==> src/rtl/game_select_arbiter_if.sv <==
// Game select arbiter bus bundle.
// Game-core buses in, board pins and status out.
interface game_select_arbiter_if #(
  parameter int NUM_GAMES = 2,
  parameter int LIGHT_W   = 16,
  parameter int AN_W      = 8,
  parameter int SEG_W     = 7
);
  localparam int AW = (NUM_GAMES > 1) ? $clog2(NUM_GAMES) : 1;

  logic [NUM_GAMES-1:0]         sel_req;
  logic [NUM_GAMES*LIGHT_W-1:0] game_light;
  logic [NUM_GAMES*AN_W-1:0]    game_an;
  logic [NUM_GAMES*SEG_W-1:0]   game_seg;
  logic [NUM_GAMES-1:0]         game_rst_n;
  logic [LIGHT_W-1:0]           light;
  logic [AN_W-1:0]              AN_Out;
  logic [SEG_W-1:0]             C_Out;
  logic [AW-1:0]                active_game;
  logic                         switching;

  modport master (
    output sel_req,
    output game_light,
    output game_an,
    output game_seg,
    input  game_rst_n,
    input  light,
    input  AN_Out,
    input  C_Out,
    input  active_game,
    input  switching
  );

  modport slave (
    input  sel_req,
    input  game_light,
    input  game_an,
    input  game_seg,
    output game_rst_n,
    output light,
    output AN_Out,
    output C_Out,
    output active_game,
    output switching
  );
endinterface

==> src/rtl/game_select_arbiter.sv <==
// Selects one of NUM_GAMES game cores for the board pins.
// Blanks the display and resets the target game on each switch.
module game_select_arbiter #(
  parameter int NUM_GAMES    = 2,
  parameter int LIGHT_W      = 16,
  parameter int AN_W         = 8,
  parameter int SEG_W        = 7,
  parameter int DEFAULT_GAME = 0,
  parameter int BLANK_CYCLES = 1000,
  parameter int RST_CYCLES   = 4
) (
  input logic clock,
  input logic reset,
  game_select_arbiter_if.slave bus
);
  localparam int AW =
    (NUM_GAMES > 1) ? $clog2(NUM_GAMES) : 1;
  localparam int CMAX =
    (BLANK_CYCLES > RST_CYCLES) ? BLANK_CYCLES : RST_CYCLES;
  localparam int CW = (CMAX > 1) ? $clog2(CMAX) : 1;

  typedef enum logic [1:0] {
    ST_ACTIVE,
    ST_BLANK,
    ST_RESETG
  } state_t;

  logic [NUM_GAMES-1:0] sync1_q;
  logic [NUM_GAMES-1:0] sync2_q;
  logic [NUM_GAMES-1:0] prev_q;
  logic [NUM_GAMES-1:0] req_edge;

  state_t               state_q, state_d;
  logic [CW-1:0]        cnt_q, cnt_d;
  logic [AW-1:0]        act_q, act_d;
  logic [AW-1:0]        pend_q, pend_d;
  logic [NUM_GAMES-1:0] rst_n_q, rst_n_d;
  logic                 switching_q;

  logic                 hit;
  logic [AW-1:0]        hit_idx;

  logic [LIGHT_W-1:0]   light_o;
  logic [AN_W-1:0]      an_o;
  logic [SEG_W-1:0]     seg_o;

  // Two-flop synchroniser plus edge history per button
  always_ff @(posedge clock or negedge reset) begin
    if (!reset) begin
      sync1_q <= '0;
      sync2_q <= '0;
      prev_q  <= '0;
    end else begin
      sync1_q <= bus.sel_req;
      sync2_q <= sync1_q;
      prev_q  <= sync2_q;
    end
  end

  assign req_edge = sync2_q & ~prev_q;

  // Lowest-index new press for a game other than the current one
  always_comb begin
    hit     = 1'b0;
    hit_idx = '0;
    for (int k = NUM_GAMES - 1; k >= 0; k--) begin
      if (req_edge[k] && (AW'(k) != act_q)) begin
        hit     = 1'b1;
        hit_idx = AW'(k);
      end
    end
  end

  // FSM state, counter, selection and game reset registers
  always_ff @(posedge clock or negedge reset) begin
    if (!reset) begin
      state_q     <= ST_ACTIVE;
      cnt_q       <= '0;
      act_q       <= AW'(DEFAULT_GAME);
      pend_q      <= '0;
      rst_n_q     <= '0;
      switching_q <= 1'b0;
    end else begin
      state_q     <= state_d;
      cnt_q       <= cnt_d;
      act_q       <= act_d;
      pend_q      <= pend_d;
      rst_n_q     <= rst_n_d;
      switching_q <= (state_d != ST_ACTIVE);
    end
  end

  // Next state: blank, then reset the target, then hand over
  always_comb begin
    state_d = state_q;
    cnt_d   = cnt_q;
    act_d   = act_q;
    pend_d  = pend_q;
    rst_n_d = rst_n_q;
    unique case (state_q)
      ST_ACTIVE: begin
        rst_n_d = '1;
        if (hit) begin
          pend_d  = hit_idx;
          cnt_d   = CW'(BLANK_CYCLES - 1);
          state_d = ST_BLANK;
        end
      end
      ST_BLANK: begin
        if (cnt_q == '0) begin
          act_d   = pend_q;
          cnt_d   = CW'(RST_CYCLES - 1);
          rst_n_d = ~(NUM_GAMES'(1) << pend_q);
          state_d = ST_RESETG;
        end else begin
          cnt_d = cnt_q - CW'(1);
        end
      end
      ST_RESETG: begin
        if (cnt_q == '0) begin
          rst_n_d = '1;
          state_d = ST_ACTIVE;
        end else begin
          cnt_d = cnt_q - CW'(1);
        end
      end
      default: begin
        rst_n_d = '1;
        state_d = ST_ACTIVE;
      end
    endcase
  end

  // Route the active game to the pins, dark while switching
  always_comb begin
    light_o = '0;
    an_o    = '1;
    seg_o   = '1;
    if (state_q == ST_ACTIVE) begin
      for (int k = 0; k < NUM_GAMES; k++) begin
        if (AW'(k) == act_q) begin
          light_o = bus.game_light[k*LIGHT_W +: LIGHT_W];
          an_o    = bus.game_an[k*AN_W +: AN_W];
          seg_o   = bus.game_seg[k*SEG_W +: SEG_W];
        end
      end
    end
  end

  assign bus.light       = light_o;
  assign bus.AN_Out      = an_o;
  assign bus.C_Out       = seg_o;
  assign bus.game_rst_n  = rst_n_q;
  assign bus.active_game = act_q;
  assign bus.switching   = switching_q;

endmodule

==> src/flat_wrapper.sv <==
// flat-port wrapper written by rule: the top's interface ports become plain ports
module game_select_arbiter_flat 
#(
  parameter int NUM_GAMES    = 2,
  parameter int LIGHT_W      = 16,
  parameter int AN_W         = 8,
  parameter int SEG_W        = 7,
  parameter int DEFAULT_GAME = 0,
  parameter int BLANK_CYCLES = 1000,
  parameter int RST_CYCLES   = 4
)
  (clock, reset, bus_sel_req, bus_game_light, bus_game_an, bus_game_seg, bus_game_rst_n, bus_light, bus_AN_Out, bus_C_Out, bus_active_game, bus_switching);
  game_select_arbiter_if #(.NUM_GAMES(NUM_GAMES), .LIGHT_W(LIGHT_W), .AN_W(AN_W), .SEG_W(SEG_W)) bus_i ();
  input logic clock;
  input logic reset;
  input wire logic [$bits(bus_i.sel_req)-1:0] bus_sel_req;
  input wire logic [$bits(bus_i.game_light)-1:0] bus_game_light;
  input wire logic [$bits(bus_i.game_an)-1:0] bus_game_an;
  input wire logic [$bits(bus_i.game_seg)-1:0] bus_game_seg;
  output wire logic [$bits(bus_i.game_rst_n)-1:0] bus_game_rst_n;
  output wire logic [$bits(bus_i.light)-1:0] bus_light;
  output wire logic [$bits(bus_i.AN_Out)-1:0] bus_AN_Out;
  output wire logic [$bits(bus_i.C_Out)-1:0] bus_C_Out;
  output wire logic [$bits(bus_i.active_game)-1:0] bus_active_game;
  output wire logic [$bits(bus_i.switching)-1:0] bus_switching;
  assign bus_i.sel_req = bus_sel_req;
  assign bus_i.game_light = bus_game_light;
  assign bus_i.game_an = bus_game_an;
  assign bus_i.game_seg = bus_game_seg;
  assign bus_game_rst_n = bus_i.game_rst_n;
  assign bus_light = bus_i.light;
  assign bus_AN_Out = bus_i.AN_Out;
  assign bus_C_Out = bus_i.C_Out;
  assign bus_active_game = bus_i.active_game;
  assign bus_switching = bus_i.switching;
  game_select_arbiter #(.NUM_GAMES(NUM_GAMES), .LIGHT_W(LIGHT_W), .AN_W(AN_W), .SEG_W(SEG_W), .DEFAULT_GAME(DEFAULT_GAME), .BLANK_CYCLES(BLANK_CYCLES), .RST_CYCLES(RST_CYCLES)) u_core (.clock(clock), .reset(reset), .bus(bus_i));
endmodule
==> config.mk <==
export PLATFORM = ihp-sg13g2
export DESIGN_NAME = game_select_arbiter_flat
export DESIGN_NICKNAME = d
export VERILOG_FILES = /design/src/rtl/game_select_arbiter_if.sv /design/src/rtl/game_select_arbiter.sv /design/src/flat_wrapper.sv
export SDC_FILE = /design/constraint.sdc
export NUM_CORES = 1
export LEC_CHECK = 0
export BUFFER_PORTS_ARGS = -buffer_cell sg13g2_buf_2
export CORE_MARGIN = 20
export CORE_UTILIZATION = 45
export CTS_BUF_LIST = sg13g2_buf_2 sg13g2_buf_4 sg13g2_buf_8
export DETAILED_ROUTE_END_ITERATION = 10
export PLACE_DENSITY = 0.79
export SLEW_MARGIN = 25
export SYNTH_ARGS = -nofsm -noshare
export SYNTH_HDL_FRONTEND = slang
export SYNTH_SLANG_ARGS = --single-unit
==> constraint.sdc <==
create_clock -name clock -period 2.1 [get_ports clock]
set_input_delay 0.105 -clock clock [delete_from_list [all_inputs] [get_ports clock]]
set_output_delay 0.105 -clock clock [all_outputs]
set_load 0.1 [all_outputs]
# Word level (Yosys, flattened, before mapping)
# Index checks and enable logic that the tools add are counted.
# W data, S select, Z words.
[word_totals]
out_inout_bits = 35
mem_bits_rw = 0
input_bits = 66
reg_bits = 23
rom_bits = 0
mem_count = 0
latch_bits = 0
[classes]
n_eq_ne = 6
div = 0
reduce_logical = 10
bitwise_logic = 4
mux = 20
n_addsub = 1
multipliers = 0
n_lt_le_gt_ge = 0
n_shift = 1
[op_table]
columns = ["op", "count"]
rows = [
  ["$mux W16", 2],
  ["$mux W10", 3],
  ["$pmux W10 S3", 1],
  ["$mux W8", 2],
  ["$mux W7", 2],
  ["$logic_not A10 Y1", 1],
  ["$mux W2", 5],
  ["$sub A10 B1 Y10 const B", 1],
  ["$ne A2 B1 Y1 const B", 3],
  ["$pmux W2 S3", 1],
  ["$reduce_and A2 Y1", 3],
  ["$not A2 Y2", 2],
  ["$pmux W2 S2", 1],
  ["$mux W1", 3],
  ["$reduce_and A3 Y1", 1],
  ["$reduce_bool A3 Y1", 1],
  ["$and A2 B2 Y2", 1],
  ["$eq A2 B1 Y1 const B", 1],
  ["$eq A2 B2 Y1 const B", 1],
  ["$logic_and A1 B1 Y1", 2],
  ["$logic_not A2 Y1", 1],
  ["$ne A2 B2 Y1 const B", 1],
  ["$reduce_bool A2 Y1", 1],
  ["$shl A1 B1 Y2 const A", 1],
  ["$not A1 Y1", 1],
]

# Depth between registers and ports, before layout
[logic_depth]
word_depth = 8
depth_mapped = 6

# Least setup slack after synthesis
# Ideal clock, no wire load.
[synth_path]
kind = "reg-to-output"
start = "reg u_core.act_q (netlist: u_core.bus.active_game)"
end = "out bus_AN_Out[5]"
t_required_ns = 1.995
stages_incl_launch_ff = 5
path_slack_ns = 0.440
arrival_ns = 1.555
path_cell_list = "dfrbpq_1 buf_1 buf_1 nand2b_1 nand3_1"
[synth_via]
elab_chain_len = 2
[synth_rtl]
columns = ["element", "line", "source"]
rows = [
  ["start, declared", "game_select_arbiter.sv:35", "logic [AW-1:0] act_q, act_d;"],
  ["start signal, assigned", "game_select_arbiter.sv:79", "act_q <= AW'(DEFAULT_GAME);"],
  ["start signal, assigned", "game_select_arbiter.sv:86", "act_q <= act_d;"],
  ["$mux W8", "game_select_arbiter.sv:141", "if (AW'(k) == act_q) begin"],
  ["$mux W8", "game_select_arbiter.sv:139", "if (state_q == ST_ACTIVE) begin"],
  ["end, declared", "flat_wrapper.sv:22", "output wire logic [$bits(bus_i.AN_Out)-1:0] bus_AN_Out;"],
]
# Every way passes these cells.

# Worst setup path in the final report
[layout_path]
start = "reg u_core.state_q[1]"
end = "out bus_light[6]"
[layout_via]
elab_chain_len = 2
[layout_rtl]
columns = ["element", "line", "source"]
rows = [
  ["start, declared", "game_select_arbiter.sv:33", "state_t state_q, state_d;"],
  ["start signal, assigned", "game_select_arbiter.sv:84", "state_q <= state_d;"],
  ["$logic_not A2 Y1", "game_select_arbiter.sv:139", ""],
  ["$mux W16", "game_select_arbiter.sv:139", ""],
  ["end, declared", "flat_wrapper.sv:21", "output wire logic [$bits(bus_i.light)-1:0] bus_light;"],
]
# Every way passes these cells.

==> run metrics <==
final design utilization 65.4%; global-route wire length before repair 12000 um; pin count of the biggest net entering global routing 9; number of CTS-inserted buffers 5; max-fanout violation count 0; Critical Setup Path Class flop to primary output; Syn-to-layout area delta 35.5%; Initial DRC Count 56; Max Fclk 678 MHz; I/O pin total 101; Startpoint Class flop; Wirelength per Cell 23.6 um; Num Clock Sinks 23; Clk pin slew, worst setup/hold paths 0.05 ns; final hold slack 0.0936 ns; GR Util All Layers 7.37%; Least-Margin Pin Slew 0.339 ns; Metal4 wire len 97 um; Slew Viols, Final 0; IO buf count 100; Detailed Place HPWL 6890 um; CTS H-tree lvls 2; wl on Metal2 3950 um; top-count cell post-synth nand2_1; Syn Nets 288; reg-to-reg slack, setup 0.83 ns; clock buffer depth 2; CTS root buf buf_4; Setup Buffers After CTS 0; initial antenna violation count 0; final non-filler cell total 336; Remaining DRCs 0; Final Skew 0.00517 ns; DR vias/cell 5.51; fin crit share 70.2%; status finished clean; Slew headroom 86.5%; die span in y 121 um; syn_area_per_cell 13.3 um2; Die Wd 121 um; Overflow after GRT 0; core area 6100 um2; cell area after layout 3990 um2; Final ANT Viol Nets 0; layout cell share with drive strength beyond 1 33.0%; Synth Register Bits 23; Clk Latency, worst-skew pair 0.19 ns; Synth top area share 38.3%; CP required 2.00 ns; Placed Cells incl. Taps 328; CP max FO 8; endpoints failing hold 0; area leader, netlist dfrbpq_1; Post-Place Cell Area 3880 um2; CP Data Arrival Time 1.37 ns; Post-Synthesis Cells 222; # rows 20; final setup fails 0; Post-synth top cells nand2_1, nand2b_1, dfrbpq_1; Critical Path Sink Type primary output; Fillers 316; Seq/Total Area, Yosys 38.3%; Starting Density 48.3%; # Taps 0; nets 403; minimum clock period 1.47 ns; Mapped Area 2940 um2; Warnings, synthesis 1; DR WL Metal3 3890 um; drt pass-1 iters 4; HP Class input port to async pin; leakage 157 nW; Final GP Congestion 0.494; pwr dens 336 nW/um2; Die ar. 14600 um2; vias in the first global route 1815; largest cells by area after synthesis dfrbpq_1, nand2b_1, nand2_1; Setup Total Neg Slack 0 ns; dominant synthesized flop cell dfrbpq_1; Unique masters post-synth 29; vias post-DR 1850; Peak VDD IR 0.00424 V; diode count 0; Routed WL 7940 um; max_cap viols 0; CTS tree built; RSZ-0062 raised after global routing no
[where the power goes]
| part | switching, mW | internal (mW) |
|---|---|---|
| clock network | 0.0896 | 0.0891 |
| registers | 0.0619 | 0.683 |
| logic | 0.278 | 0.139 |
[area by class of cell]
type | instances | area [um2] | area share (%)
Clock buffer | 5 | 72.6 | 1.82
Clock inverter | 1 | 5.44 | 0.136
Inverter | 6 | 32.7 | 0.819
Multi-Input combinational cell | 178 | 1660 | 41.6
Sequential cell | 23 | 1130 | 28.3
Timing Repair Buffer | 123 | 1090 | 27.4
[placed cells by master, fill, tap and decap left out]
master	n
a21o_1	5
a21oi_1	20
a221oi_1	2
a22oi_1	5
and2_1	1
buf_1	21
buf_2	100
buf_4	5
dfrbpq_1	23
dlygate4sd3_1	2
inv_1	7
mux2_1	1
mux2_2	1
nand2_1	40
nand2b_1	34
nand2b_2	1
nand3_1	21
nand3b_1	1
nand4_1	3
nor2_1	7
nor2b_1	2
nor3_1	4
nor3_2	1
nor4_1	1
nor4_2	1
o21ai_1	19
or2_1	2
or3_2	1
or4_1	3
or4_2	1
xnor2_1	1
[sequential cells by signal (all words and copies together), names as in the netlist]
register	cells
u_core.state_q	2
u_core.sync1_q	2
u_core.bus.active_game	1
u_core.bus.game_rst_n	2
u_core.bus.switching	1
u_core.prev_q	2
u_core.pend_q	1
u_core.cnt_q	10
u_core.sync2_q	2
[per-stage QoR]
stage | worst slack (ns) | total power [mW]
global route | 0.474 | 1.40
floorplan | 0.440 | 1.06
detailed placement | 0.837 | 1.16
CTS | 0.617 | 1.35
finish | 0.626 | 1.34
global placement | 0.876 | 1.15
[repair_timing]
| action | 4_1_cts | 5_1_grt |
|---|---|---|
| hold buffers | 2 | 0 |
| endpoints found under the hold margin | 2 | 0 |
| resized for setup | 0 | 0 |
[path summary, 6_finish.rpt]
path / startpoint / end / cells after the start
setup / recovery: u_core.state_q[1] / bus_light[6] / 7
hold / removal: reset / u_core.cnt_q[0] / 1
setup reg to reg: u_core.cnt_q[0] / u_core.bus.active_game / 4
hold reg to reg: u_core.sync1_q[1] / u_core.sync2_q[1] / 0
max in group asynchronous: reset / u_core.state_q[0] / 3
min in group clock: u_core.sync1_q[1] / u_core.sync2_q[1] / 0
[cell families (layout without fill, tap and decap cells)]
kind of cell	count (synthesis)	count (layout)	synth area share, %
multiplexers	2	2	1.29
XOR/XNOR	1	1	0.493
AND/OR/NAND/NOR	124	124	37.5
AO/OA/AOI/OAI	51	51	17.0
flip-flops	23	23	38.3
buffers and inverters	21	135	5.36
[metal layers]
layer,share of wire [%],vias to the layer above,GRT usage (%)
Metal3,49,15,12.3
Metal5,0,-,0
Metal4,1.2,0,0
Metal2,50,826,17.9
Metal1,-,1009,-
[critical path, stage by stage (launching register included)]
cell,delay [ns]
dfrbpq_1,0.18
buf_1,0.13
or2_1,0.17
buf_1,0.12
buf_1,0.13
buf_1,0.13
a21oi_1,0.08
buf_2,0.23
No activity file was read; power rests on OpenSTA's default activity.
